The PDK used here is IHP SG13G2 with a modified .lib file: the timing, capacitance and power values were changed, while the .lef, .gds and wire RC files are unchanged. All results below are for the modified .lib, and differ from what the original PDK gives.

<file path="src/rtl/apb_master_bridge.sv">
// apb_master_bridge: single-outstanding APB initiator with a PREADY timeout.
// Optional byte strobes are enabled by defining APB_WSTRB_EN.
module apb_master_bridge #(
    parameter int APB_DATA_WIDTH = 32,
    parameter int APB_ADDR_WIDTH = 32,
    parameter int TIMEOUT_CYCLE  = 6
) (
    input  logic                        apb_clk_in,
    input  logic                        apb_rst_in,
    input  logic                        cmd_valid_in,
    output logic                        cmd_ready_out,
    input  logic                        cmd_write_in,
    input  logic [APB_ADDR_WIDTH-1:0]   cmd_addr_in,
    input  logic [APB_DATA_WIDTH-1:0]   cmd_wdata_in,
`ifdef APB_WSTRB_EN
    input  logic [APB_DATA_WIDTH/8-1:0] cmd_strb_in,
    output logic [APB_DATA_WIDTH/8-1:0] apb_strb_out,
`endif
    output logic                        rsp_valid_out,
    input  logic                        rsp_ready_in,
    output logic [APB_DATA_WIDTH-1:0]   rsp_rdata_out,
    output logic                        rsp_err_out,
    output logic                        rsp_timeout_out,
    output logic [APB_ADDR_WIDTH-1:0]   apb_addr_out,
    output logic                        apb_psel_out,
    output logic                        apb_penable_out,
    output logic                        apb_write_out,
    output logic [APB_DATA_WIDTH-1:0]   apb_wdata_out,
    input  logic [APB_DATA_WIDTH-1:0]   apb_rdata_in,
    input  logic                        apb_ready_in,
    input  logic                        apb_slverr_in
);
    localparam int CW = $clog2(TIMEOUT_CYCLE + 1);
    typedef enum logic [1:0] {IDLE, SETUP, ACCESS, RESP} state_t;
    state_t state, state_n;
    logic [CW-1:0] cnt;
    logic timeout_hit, accept, misaligned;
    assign accept      = state == IDLE && cmd_valid_in;
    assign misaligned  = |cmd_addr_in[1:0];
    assign timeout_hit = cnt == CW'(TIMEOUT_CYCLE);
    assign cmd_ready_out   = state == IDLE && !apb_rst_in;
    assign apb_psel_out    = state == SETUP || state == ACCESS;
    assign apb_penable_out = state == ACCESS;
    assign rsp_valid_out   = state == RESP;
    always_ff @(posedge apb_clk_in or posedge apb_rst_in)
        if (apb_rst_in) state <= IDLE;
        else            state <= state_n;
    always_comb begin
        state_n = state;
        unique case (state)
            IDLE:    state_n = cmd_valid_in ? (misaligned ? RESP : SETUP) : IDLE;
            SETUP:   state_n = ACCESS;
            ACCESS:  state_n = (apb_ready_in || timeout_hit) ? RESP : ACCESS;
            RESP:    state_n = rsp_ready_in ? IDLE : RESP;
            default: state_n = IDLE;
        endcase
    end
    // PREADY takes priority over the timeout limit when both occur together
    always_ff @(posedge apb_clk_in or posedge apb_rst_in)
        if (apb_rst_in) begin
            apb_write_out   <= 1'b0;
            apb_addr_out    <= '0;
            apb_wdata_out   <= '0;
            rsp_rdata_out   <= '0;
            rsp_err_out     <= 1'b0;
            rsp_timeout_out <= 1'b0;
            cnt             <= '0;
        end else begin
            if (accept) begin
                apb_write_out   <= cmd_write_in;
                apb_addr_out    <= cmd_addr_in;
                apb_wdata_out   <= cmd_wdata_in;
                rsp_rdata_out   <= '0;
                rsp_err_out     <= misaligned;
                rsp_timeout_out <= 1'b0;
            end
            if (state == SETUP) cnt <= CW'(1);
            if (state == ACCESS) begin
                if (apb_ready_in) begin
                    rsp_rdata_out <= (apb_write_out || apb_slverr_in) ? '0 : apb_rdata_in;
                    rsp_err_out   <= apb_slverr_in;
                end else if (timeout_hit) begin
                    rsp_err_out     <= 1'b1;
                    rsp_timeout_out <= 1'b1;
                end else begin
                    cnt <= cnt + CW'(1);
                end
            end
        end
`ifdef APB_WSTRB_EN
    logic [APB_DATA_WIDTH/8-1:0] strb_q;
    always_ff @(posedge apb_clk_in or posedge apb_rst_in)
        if (apb_rst_in)  strb_q <= '0;
        else if (accept) strb_q <= cmd_strb_in;
    assign apb_strb_out = apb_write_out ? strb_q : '0;
`endif
endmodule
</file>
<file path="config.mk">
export PLATFORM = ihp-sg13g2
export DESIGN_NAME = apb_master_bridge
export DESIGN_NICKNAME = d
export VERILOG_FILES = /design/src/rtl/apb_master_bridge.sv
export SDC_FILE = /design/constraint.sdc
export NUM_CORES = 1
export LEC_CHECK = 0
export ABC_AREA = 1
export BUFFER_PORTS_ARGS = -buffer_cell sg13g2_buf_4
export CAP_MARGIN = 20
export CORE_UTILIZATION = 49
export CTS_CLUSTER_SIZE = 5
export DETAILED_ROUTE_END_ITERATION = 12
export LIB_FILES = /design/modified/sg13g2_stdcell_typ_1p20V_25C.lib
export PLACE_DENSITY = 0.89
export SLEW_MARGIN = 20
export SYNTH_ARGS = -nofsm -noshare
export SYNTH_HDL_FRONTEND = slang
export SYNTH_SLANG_ARGS = --single-unit
</file>
<file path="constraint.sdc">
create_clock -name apb_clk_in -period 3.03 [get_ports apb_clk_in]
set_clock_uncertainty 0.15 [all_clocks]
set_input_delay 0.4545 -clock apb_clk_in [delete_from_list [all_inputs] [get_ports apb_clk_in]]
set_output_delay 0.4545 -clock apb_clk_in [all_outputs]
set_load 0.02 [all_outputs]
</file>
<file path="ihp-sg13g2_excerpts/config.mk">
# Excerpt of ihp-sg13g2/config.mk
# The design's config.mk overrides what is set with ?=.
export DONT_USE_CELLS += \
sg13g2_lgcp_1 \
sg13g2_sighold \
sg13g2_slgcp_1 \
sg13g2_dfrbp_2
export IO_PLACER_V ?= Metal2
export IO_PLACER_H ?= Metal3
export MIN_ROUTING_LAYER    ?= Metal2
export MAX_ROUTING_LAYER    ?= Metal5
</file>
<file path="ihp-sg13g2_excerpts/tech.lef">
# Excerpt of ihp-sg13g2/lef/sg13g2_tech.lef
LAYER Metal2
  TYPE ROUTING ;
  DIRECTION VERTICAL ;
  PITCH 0.48 ;
  WIDTH 0.20 ;
END Metal2
LAYER Metal3
  TYPE ROUTING ;
  DIRECTION HORIZONTAL ;
  PITCH 0.42 ;
  WIDTH 0.20 ;
END Metal3
LAYER Metal4
  TYPE ROUTING ;
  DIRECTION VERTICAL ;
  PITCH 0.48 ;
  WIDTH 0.20 ;
END Metal4
LAYER Metal5
  TYPE ROUTING ;
  DIRECTION HORIZONTAL ;
  PITCH 0.42 ;
  WIDTH 0.20 ;
END Metal5
# Excerpt of ihp-sg13g2/lef/sg13g2_stdcell.lef
SITE CoreSite
  CLASS CORE ;
  SIZE 0.48 BY 3.78 ;
END CoreSite
</file>
<file path="ihp-sg13g2_excerpts/setRC.tcl">
# Excerpt of ihp-sg13g2/setRC.tcl
# kohm/um and pF/um, for estimates until the routed wires are extracted.
set_layer_rc -layer Metal2 -resistance 2.53519E-03 -capacitance 1.69121E-04
set_layer_rc -layer Metal3 -resistance 1.54329E-03 -capacitance 1.82832E-04
set_layer_rc -layer Metal4 -resistance 6.31424E-04 -capacitance 1.66454E-04
set_layer_rc -layer Metal5 -resistance 6.84051E-04 -capacitance 8.57431E-05
set_wire_rc -signal -resistance 2.07259E-03 -capacitance 1.73072E-04
set_wire_rc -clock -resistance 2.48603E-03 -capacitance 1.44812E-04
</file>
<file path="ihp-sg13g2_excerpts/modified/cells.lib">
/* modified .lib (not the original values) */
/* Excerpt of the modified library that the flow read. It holds, for a selection of cell families,
   the type with the most instances after synthesis of run 1. Some cells of the worst setup path
   after synthesis of run 1 are included. Delay tables are given for some arcs of that path, cut to
   the rows and columns near its slews and loads. The other tables are samples, cut to their first
   index points. Other cells, attributes and tables are omitted. */
/* /design/modified/sg13g2_stdcell_typ_1p20V_25C.lib (modified) */
library (sg13g2_stdcell_typ_1p20V_25C) {
  delay_model : table_lookup;
  capacitive_load_unit (1,pf);
  leakage_power_unit : "1pW";
  time_unit : "1ns";
  voltage_unit : "1V";
  nom_voltage : 1.2;
  power_lut_template (POWER_7x7ds1) {
    variable_1 : input_transition_time;
    variable_2 : total_output_net_capacitance;
  }
  lu_table_template (TIMING_DELAY_7x7ds1) {
    variable_1 : input_net_transition;
    variable_2 : total_output_net_capacitance;
  }
  power_lut_template (passive_POWER_7x1ds1) {
    variable_1 : input_transition_time;
  }
  cell (sg13g2_buf_2) {
    area : 9.072;
    cell_leakage_power : 145.236;
    pin (X) {
      direction : "output";
      function : "A";
      timing () {
        related_pin : "A";
        timing_sense : positive_unate;
        timing_type : combinational;
        cell_rise (TIMING_DELAY_7x7ds1) {
          index_1 ("0.0186, 0.0966, 0.174");
          index_2 ("0.001, 0.0468");
          values ( \
            "0.0431726, 0.0971755", \
            "0.0720015, 0.126837", \
            "0.0906544, 0.14663" \
          );
        }
      }
    }
    pin (A) {
      direction : "input";
      capacitance : 0.0024883;
    }
  }
  cell (sg13g2_dfrbpq_1) {
    area : 48.9888;
    cell_leakage_power : 801.51;
    pin (Q) {
      direction : "output";
      function : "IQ";
      timing () {
        related_pin : "CLK";
        timing_sense : non_unate;
        timing_type : rising_edge;
        cell_rise (TIMING_DELAY_7x7ds1) {
          index_1 ("0.0186, 0.0966, 0.174");
          index_2 ("0.001, 0.0234, 0.039");
          values ( \
            "0.165691, 0.234849, 0.280764", \
            "0.205516, 0.275284, 0.321322", \
            "0.232725, 0.302365, 0.348391" \
          );
        }
      }
    }
    pin (CLK) {
      direction : "input";
      capacitance : 0.00324053;
      internal_power () {
        rise_power (passive_POWER_7x1ds1) {
          index_1 ("0.0186, 0.0966");
          values ( \
            "0.00629668, 0.00607648" \
          );
        }
      }
    }
    pin (D) {
      direction : "input";
      capacitance : 0.00166096;
    }
    pin (RESET_B) {
      direction : "input";
      capacitance : 0.00595139;
    }
    ff (IQ,IQN) {
      clear : "RESET_B'";
      clocked_on : "CLK";
      next_state : "D";
    }
  }
  cell (sg13g2_inv_1) {
    area : 5.4432;
    cell_leakage_power : 69.3035;
    pin (Y) {
      direction : "output";
      function : "!(A)";
      timing () {
        related_pin : "A";
        timing_sense : negative_unate;
        timing_type : combinational;
        cell_rise (TIMING_DELAY_7x7ds1) {
          index_1 ("0.0186, 0.0966, 0.174");
          index_2 ("0.001, 0.0234, 0.039");
          values ( \
            "0.0158348, 0.0653706, 0.0986655", \
            "0.0306717, 0.0980818, 0.132703", \
            "0.0380837, 0.123993, 0.162652" \
          );
        }
      }
    }
    pin (A) {
      direction : "input";
      capacitance : 0.00352696;
    }
  }
  cell (sg13g2_nand2_1) {
    area : 7.2576;
    cell_leakage_power : 86.9328;
    pin (Y) {
      direction : "output";
      function : "!(A*B)";
      timing () {
        related_pin : "A";
        timing_sense : negative_unate;
        timing_type : combinational;
        cell_rise (TIMING_DELAY_7x7ds1) {
          index_1 ("0.0186, 0.0966, 0.174");
          index_2 ("0.001, 0.0234");
          values ( \
            "0.0152211, 0.0581964", \
            "0.0292828, 0.0867737", \
            "0.0363001, 0.109416" \
          );
        }
      }
      internal_power () {
        related_pin : "B";
        rise_power (POWER_7x7ds1) {
          index_1 ("0.0186, 0.0966");
          index_2 ("0.001, 0.0234, 0.039");
          values ( \
            "0.0013427, 0.00144426, 0.00142727", \
            "0.0012377, 0.00135056, 0.00135414" \
          );
        }
      }
    }
    pin (A) {
      direction : "input";
      capacitance : 0.00331882;
    }
    pin (B) {
      direction : "input";
      capacitance : 0.00342484;
    }
  }
  cell (sg13g2_nor2_1) {
    area : 7.2576;
    cell_leakage_power : 125.214;
    pin (Y) {
      direction : "output";
      function : "!(A+B)";
    }
    pin (A) {
      direction : "input";
      capacitance : 0.0026758;
    }
    pin (B) {
      direction : "input";
      capacitance : 0.00256877;
    }
  }
  cell (sg13g2_nor3_1) {
    area : 9.072;
    pin (Y) {
      direction : "output";
      function : "!(A+B+C)";
      timing () {
        related_pin : "C";
        timing_sense : negative_unate;
        timing_type : combinational;
        cell_rise (TIMING_DELAY_7x7ds1) {
          index_1 ("0.0186, 0.0966");
          index_2 ("0.001, 0.0234");
          values ( \
            "0.0467245, 0.217518", \
            "0.0679388, 0.242522" \
          );
        }
      }
    }
    pin (A) {
      direction : "input";
      capacitance : 0.00264966;
    }
    pin (B) {
      direction : "input";
      capacitance : 0.00265959;
    }
    pin (C) {
      direction : "input";
      capacitance : 0.00255091;
    }
  }
  cell (sg13g2_o21ai_1) {
    area : 9.072;
    cell_leakage_power : 183.628;
    pin (Y) {
      direction : "output";
      function : "!((A1+A2)*B1)";
      timing () {
        related_pin : "A1";
        timing_sense : negative_unate;
        timing_type : combinational;
        cell_rise (TIMING_DELAY_7x7ds1) {
          index_1 ("0.0186, 0.0966, 0.174");
          index_2 ("0.001, 0.0234");
          values ( \
            "0.0554784, 0.18561", \
            "0.0791391, 0.212507", \
            "0.0945237, 0.235525" \
          );
        }
      }
      internal_power () {
        related_pin : "B1";
        rise_power (POWER_7x7ds1) {
          index_1 ("0.0186, 0.0966");
          index_2 ("0.001, 0.0234");
          values ( \
            "0.000932116, 0.00121478", \
            "0.000847703, 0.00108487" \
          );
        }
      }
    }
    pin (A1) {
      direction : "input";
      capacitance : 0.00421444;
    }
    pin (A2) {
      direction : "input";
      capacitance : 0.00417575;
    }
    pin (B1) {
      direction : "input";
      capacitance : 0.00401204;
    }
  }
}
</file>
Results with the modified .lib:
### Word-level counts from Yosys, hierarchy flattened

Index checks and enable logic that the tools add are counted.

| storage, ports and cells | value |
|---|---|
| register bits | 104 |
| latch bits | 0 |
| bits in writable memories | 0 |
| memory bits (read-only) | 0 |
| bits of input ports | 103 |
| output and inout bits | 103 |
| logic and storage cells | 42 |
| memories kept | 0 |

| cells by class | value |
|---|---|
| add/sub/neg operators | 1 |
| multiply operators | 0 |
| div/mod/pow operators | 0 |
| magnitude comparators | 0 |
| eq/ne operators | 4 |
| shift operators | 0 |
| multiplexer cells | 21 |
| bitwise operators | 0 |
| reductions and logical operators | 8 |

Operators with widths:

| kind | count |
|---|---|
| 2-to-1 mux 32 bit | 4 |
| 2-to-1 mux 3 bit | 4 |
| 2-to-1 mux 1 bit | 9 |
| one-hot mux 2 bit (4 select lines) | 1 |
| 2-to-1 mux 2 bit | 3 |
| == test 2 bit (second input constant) | 2 |
| adder 3 x 1 -> 3 bit (second input constant) | 1 |
| == test 3 bit (second input constant) | 1 |
| logical OR 1 bit | 3 |
| == test 2 x 1 -> 1 bit (second input constant) | 1 |
| logical AND 1 bit | 2 |
| logical NOT 2 bit | 1 |
| OR reduction 2 bit | 1 |
| logical NOT 1 bit | 1 |

### Depth between registers and ports, before layout

Gate-level depths: netlist of run 1.

| logic depth | value |
|---|---|
| word-level depth | 6 |
| gate-level depth with buffers | 8 |

### Worst setup path before layout of run 1

No wires, ideal clock.

| timing path | value |
|---|---|
| kind | input port to output port |
| start | input port apb_rst_in |
| end | output port cmd_ready_out |
| arrival time | 640 ps |
| data required time | 2,425 ps |
| path slack | 1,785 ps |
| cell stages on the path | 1 |
| cells stage by stage | nor3_1 |

| on the way | value |
|---|---|
| longest elaborated chain between the ends | 2 |

Ends and longest elaborated chain:

| what | line | text |
|---|---|---|
| start: declaration | 9 | `input logic apb_rst_in,` |
| logical NOT 1 bit (no line) | n/a |  |
| logical AND 1 bit | 41 | `assign cmd_ready_out = state == IDLE && !apb_rst_in;` |
| end: declaration | 11 | `output logic cmd_ready_out,` |

No other way between the ends.

### The excerpt's cells in the synthesized netlist of run 1

Cells by type:

| library cell | count | total area (sq um) |
|---|---|---|
| nand2_1 | 117 | 849.1 |
| dfrbpq_1 | 104 | 5,094.8 |
| inv_1 | 77 | 419.1 |
| o21ai_1 | 67 | 607.8 |
| buf_2 | 11 | 99.8 |
| nor2_1 | 4 | 29.0 |
| nor3_1 | 1 | 9.1 |
| types not in the excerpt (11) | 97 | 1,054.2 |
| all cells | 478 | 8,163.0 |

### Cell delays on the worst setup path before layout of run 1

No wires, ideal clock.

| launch | value |
|---|---|
| kind | input port to output port |
| input arrival | 0.4545 ns |

Arcs:

| library cell | arc | edges | slew at the input (ns) | output load (pF) | arc delay (ns) |
|---|---|---|---|---|---|
| nor3_1 | C->Y | fall->rise | 0.0000 | 0.0200 | 0.1858 |

| at the end point | value |
|---|---|
| arrival time | 0.6403 ns |
| data required time | 2.4255 ns |
| path slack | 1.7852 ns |

Results with the modified .lib:
==> results_dict.tcl, run 1 <==
set metrics [dict create \
    routed.top_layer "Metal4" \
    yosysWarnings 1 \
    antenna_found_initial 0 \
    cts-resized-gates 0 \
    worstSetupPathType "in2async" \
    clk_latency_ns 0.24 \
    finalHoldViolations 0 \
    core_sq_um 16000 \
    endpoint_kind "async pin" \
    row_count 33 \
    fin_crit_sh_pct 46.4 \
    postSynthNetCount 581 \
    metal3_length_um 8590 \
    num_antenna_cells 0 \
    grt_pass1_vias 4185 \
    status "complete, but fails checks" \
    syn_inst 478 \
    tightest_slew_ns 0.240 \
    hold_buffers 0 \
    finalInstanceArea_sq_um 11600 \
    synth_area_leaders "dfrbpq_1 (62%), nand2_1 (10%), nand3_1 (7.7%)" \
    area_growth_pct 41.6 \
    max_cap_violations 0 \
    postSynthRegisterBits 104 \
    fillers 683 \
    drv_fanout 1 \
    place_area_sq_um 11100 \
    cp_top_family "buffers and inverters" \
    slew_headroom_pct 90.4 \
    dieArea_sq_um 26900 \
    grt_overflow 0 \
    seq_area_frac_synth_pct 62.4 \
    required_ns 2.95 \
    cts.htree.levels 4 \
    start_util_pct 50.9 \
    worst_path_max_delay_cell "buf_1" \
    vias_per_cell 5.38 \
    numClockSinks 104 \
    syn_avg_cell_area_sq_um 17.1 \
    layout_common_cells "buf_4 (206), nand2_1 (117), dfrbpq_1 (104)" \
    first_pass_iters 4 \
    grt_max_degree 17 \
    setup_viol_count_final 0 \
    wirelength_metal2_um 10100 \
    die_w_um 164 \
    final_common_cell "buf_4" \
    power.density_nw_per_um2 349 \
    final_layout_size_suffix_gt1_share_pct 31.0 \
    die_h_um 164 \
    layout.nets 830 \
    cts_made_buffers 17 \
    gp_congestion 0.590 \
    post_drt_wl_per_cell_um 25.9 \
    pin_count 206 \
    route.detailed.drc 0 \
    syn-cell-area_sq_um 8160 \
    synth_top_area_share_pct 62.4 \
    clkTransAtPathRegs_ns 0.03 \
    arrival_ns 1.33 \
    setup_tns_ns 0 \
    critPathMostFrequentCell "buf_1" \
    finalPower_mw 4.03 \
    p_leak_nw 423 \
    cts.path.max_buffers 2 \
    vias 3945 \
    path_max_fanout 8 \
    drv_slew 0 \
    cts_tree "done" \
    wirelength_um 19000 \
    post-cts-setup-buffers 0 \
    ant_nets 0 \
    irDropWorstVdd_mv 3.18 \
    nWellTaps 0 \
    hp-class "reg2reg" \
    final.min_clock_period_ns 1.41 \
    cp_cell_sequence "buf_4 -> inv_1 -> buf_1 -> buf_1 -> buf_1 -> buf_1" \
    dp_hpwl_um 16300 \
    io_buffers 205 \
    drt_iter0_markers 168 \
    grt_pass1_wl_um 29100 \
    metal4WireLength_um 273 \
    rsz0062_at_grt "false" \
    critPathBufInv 6 \
    cts_root_buffer "buf_4" \
    max_freq_mhz 711 \
    failed_checks "max-fanout violations" \
    cp-start-kind "input pin" \
    cpPeakStageDelay_ns 0.20 \
    grt_use_total_pct 9.59 \
    ys_types 18 \
    yosysTopAreaCell "dfrbpq_1" \
]
-- logic make-up (layout without fill, tap and decap cells) --
kind of cell / Yosys count / in the layout / synth area share [%]
flops: 104 / 104 / 62.4
simple gates: 201 / 201 / 19.8
buf+inv: 106 / 361 / 10.3
compound gates: 67 / 67 / 7.45
-- worst paths after layout --
check | depth (start not counted) | slack, ns | end | from
hold reg to reg | 2 | 0.13 | rsp_rdata_out[1] | rsp_rdata_out[1]
setup reg to reg | 8 | 1.70 | rsp_rdata_out[30] | state[0]
hold / removal | 2 | 0.13 | rsp_rdata_out[1] | rsp_rdata_out[1]
setup / recovery | 6 | 1.62 | apb_addr_out[20] | apb_rst_in
min in group asynchronous | 2 | 0.32 | apb_addr_out[0] | apb_rst_in
max in group apb_clk_in | 3 | 1.63 | apb_penable_out | state[1]
-- metrics by stage --
| stage | utilization [%] | hold WS, ns | instances | worst slack, ns |
|---|---|---|---|---|
| finish | 72.0 | 0.127 | 733 | 1.62 |
| CTS | 72.0 | 0.132 | 733 | 1.62 |
| global route | 72.0 | 0.141 | 733 | 1.54 |
| global placement | 69.3 | 0.120 | 708 | 1.43 |
| detailed placement | 69.3 | 0.124 | 708 | 1.36 |
| floorplan | - | 0.156 | 478 | 0.574 |
-- tightest hold or removal path: cells and delay by family (launching register included) --
family / cells / cell delay, ns
DFF: 1 / 0.19
and+or+nand+nor: 2 / 0.06
-- power by group --
group          internal (mW)  switching [mW]  total, mW
Combinational          0.609            1.01       1.61
Clock                  0.306           0.343      0.649
Sequential              1.53           0.238       1.77
-- layout make-up --
cell class / count / area (sq um) / share of cell area (%)
Clock buffer: 17 / 392 / 3.39
Inverter: 78 / 437 / 3.78
Multi-Input combinational cell: 268 / 2230 / 19.3
Sequential cell: 104 / 5090 / 44.1
Clock inverter: 8 / 43.5 / 0.377
Timing Repair Buffer: 258 / 3360 / 29.1
-- routing by layer --
metal	up-vias	track usage, %
Metal1	2089	-
Metal2	1792	24.0
Metal3	64	15.3
Metal4	0	0
Metal5	-	0
-- synth_stat cells, drive strengths merged --
library cell  count
nand2           118
dfrbpq          104
inv              78
nand3            69
o21ai            67
buf              28
nor2              6
nand2b            4
nor3              2
nand3b            1
nor2b             1
-- sequential cells by signal, summed over array words and instances, names as in the netlist --
signal	count
rsp_rdata_out	32
rsp_err_out	1
apb_wdata_out	32
state	2
apb_addr_out	32
rsp_timeout_out	1
apb_write_out	1
cnt	3
Power figures use the tool's default switching activity.
==> inputs of run 2 (changes only) <==
==> constraint.sdc (replaced) <==
create_clock -name apb_clk_in -period 1.46 [get_ports apb_clk_in]
set_clock_uncertainty 0.15 [all_clocks]
set_input_delay 0.219 -clock apb_clk_in [delete_from_list [all_inputs] [get_ports apb_clk_in]]
set_output_delay 0.219 -clock apb_clk_in [all_outputs]
set_load 0.02 [all_outputs]
Results with the modified .lib:
==> run 2 against run 1 <==
Worst setup slack worse by 1.4 ns. Global-route usage up 2.4 points. Largest power group unchanged. The flow still finishes with violations (max-fanout violations). Combinational power up 120%. Die area unchanged.
==> results_dict.tcl, run 2 (synthesis gave the netlist of run 1 again) <==
set metrics [dict create \
    drv_slew 0 \
    post_drt_wl_per_cell_um 27.8 \
    multi_input_area_sq_um 2230 \
    cts_made_buffers 17 \
    cts_tree "done" \
    clk_latency_ns 0.24 \
    p_leak_nw 352 \
    dp_hpwl_um 16300 \
    wirelength_um 23400 \
    setup_tns_ns 0 \
    power.density_nw_per_um2 654 \
    fin_crit_sh_pct 82.7 \
    cp-startpoint "state[0]" \
    r2r_cells 8 \
    layout_common_cells "buf_4 (208), nand2_1 (117), dfrbpq_1 (104)" \
    cts.htree.levels 4 \
    clkTransAtPathRegs_ns 0.03 \
    power_frac_comb_pct 41.7 \
    antenna_found_initial 0 \
    worstSetupPathType "reg2reg" \
    finalHoldViolations 0 \
    fillers 482 \
    die_h_um 164 \
    grt_overflow 0 \
    area_growth_pct 62.9 \
    slew_headroom_pct 90.8 \
    nWellTaps 0 \
    num_antenna_cells 0 \
    setup_viol_count_final 0 \
    numClockSinks 104 \
    grt_max_degree 17 \
    metal4WireLength_um 1020 \
    cts_root_buffer "buf_4" \
    worst-r2r-setup-slack_ns 0.25 \
    pin_count 206 \
    die_w_um 164 \
    hold_depth 4 \
    route.detailed.drc 0 \
    top_regs "apb_addr_out: 32 flops, apb_wdata_out: 32 flops, rsp_rdata_out: 32 flops" \
    metal3_length_um 9090 \
    gp_congestion 0.580 \
    grt_pass1_wl_um 35400 \
    vias_per_cell 5.48 \
    critPathMostFrequentCell "nand2_1" \
    pwr-share-seq_pct 42.6 \
    place_area_sq_um 11200 \
    vias 4612 \
    row_count 33 \
    cts-resized-gates 0 \
    drv_fanout 1 \
    cpPeakStageDelay_ns 0.23 \
    io_buffers 205 \
    final_layout_size_suffix_gt1_share_pct 28.5 \
    regArea_sq_um 5090 \
    worst_path_max_delay_cell "dfrbpq_1" \
    layout.nets 939 \
    path_max_fanout 8 \
    max_freq_mhz 829 \
    final_common_cell "buf_4" \
    grt_use_total_pct 12.0 \
    final.min_clock_period_ns 1.21 \
    irDropWorstVdd_mv 9.74 \
    arrival_ns 1.17 \
    status "complete, but fails checks" \
    drt_iter0_markers 339 \
    max_cap_violations 0 \
    rr_startpoint "state[0]" \
    switchingPower_mw 3.47 \
    hp-class "in2reg" \
    internal-power_mw 5.22 \
    tightest_slew_ns 0.232 \
    finalInstanceArea_sq_um 13300 \
    cp-start-kind "register" \
    core_sq_um 16000 \
    rsz0062_at_grt "false" \
    start_util_pct 50.9 \
    dieArea_sq_um 26900 \
    ant_nets 0 \
    wirelength_metal2_um 13300 \
    endpoint_kind "register" \
    endpoint "rsp_rdata_out[4]" \
    clkPwrFrac_pct 15.7 \
    rr_endpoint "rsp_rdata_out[4]" \
    finalPower_mw 8.69 \
    p_sw_share_pct 39.9 \
    first_pass_iters 4 \
    cts.path.max_buffers 2 \
    cp_cell_sequence "inv_1 -> nand2_1 -> nor2_2 -> buf_1 -> buf_8 -> buf_4 -> nand3_1 -> nand2_1" \
    failed_checks "max-fanout violations" \
    grt_pass1_vias 4684 \
    required_ns 1.43 \
]
-- run 2: changes by cell type in the layout (fill, tap and decap cells not counted) --
cell           before  now
inv_2               0    1
buf_1              53   51
buf_8              16   17
dlygate4sd3_1       0   99
buf_4             206  208
inv_1              85   84
buf_2               0    9
-- run 2: timing repair --
| action | in CTS | in global routing |
|---|---|---|
| endpoints found under the hold margin | 99 | 0 |
| hold buffers | 99 | 0 |
| setup buffers | 0 | 0 |
-- run 2: power groups by stage --
stage	registers, mW	clock network (mW)	logic [mW]
global placement	3.65	0	3.30
floorplan	4.20	0	1.16
CTS	3.68	1.39	3.57
global route	3.81	1.50	3.94
detailed placement	3.68	0	3.43
finish	3.70	1.36	3.62
-- run 2: stage by stage --
step / cells / hold slack [ns] / util, % / worst slack (ns)
final: 842 / 0.0245 / 82.8 / 0.253
after global routing: 842 / 0.00751 / 82.8 / 0.154
after CTS: 842 / 0.0149 / 82.8 / 0.258
after detailed placement: 718 / 0.119 / 70.1 / 0.282
after global placement: 718 / 0.121 / 70.1 / 0.323
after floorplan: 478 / 0.153 / - / 0.0461
-- run 2: metal layers --
layer | global-route usage [%] | part of all wire (%) | vias up
Metal3 | 15.9 | 39 | 167
Metal2 | 33.7 | 57 | 2134
Metal4 | 0.391 | 4.4 | 2
Metal5 | 0 | 0.0043 | -
Metal1 | - | - | 2309
-- run 2: worst min path at each step --
| stage | to | slack (ns) | startpoint |
|---|---|---|---|
| after floorplan | rsp_rdata_out[0] | 0.15 | apb_rdata_in[0] |
| after CTS | cnt[2] | 0.01 | apb_ready_in |
| after global placement | rsp_rdata_out[0] | 0.12 | rsp_rdata_out[0] |
| final | cnt[2] | 0.02 | apb_ready_in |
| after global routing | cnt[2] | 0.008 | apb_ready_in |
| after detailed placement | rsp_rdata_out[25] | 0.12 | rsp_rdata_out[25] |
-- run 2: layout make-up --
| cell class | count | share of cell area (%) |
|---|---|---|
| Clock inverter | 8 | 0.328 |
| Timing Repair Buffer | 367 | 38.3 |
| Sequential cell | 104 | 38.3 |
| Multi-Input combinational cell | 268 | 16.8 |
| Clock buffer | 17 | 2.95 |
| Inverter | 78 | 3.30 |
-- run 2: worst max-delay path, delay by kind of cell, from the launching register on --
| family | cells | cell delay [ns] |
|---|---|---|
| flip-flops | 1 | 0.23 |
| AND/OR/NAND/NOR | 4 | 0.37 |
| buffers and inverters | 4 | 0.34 |
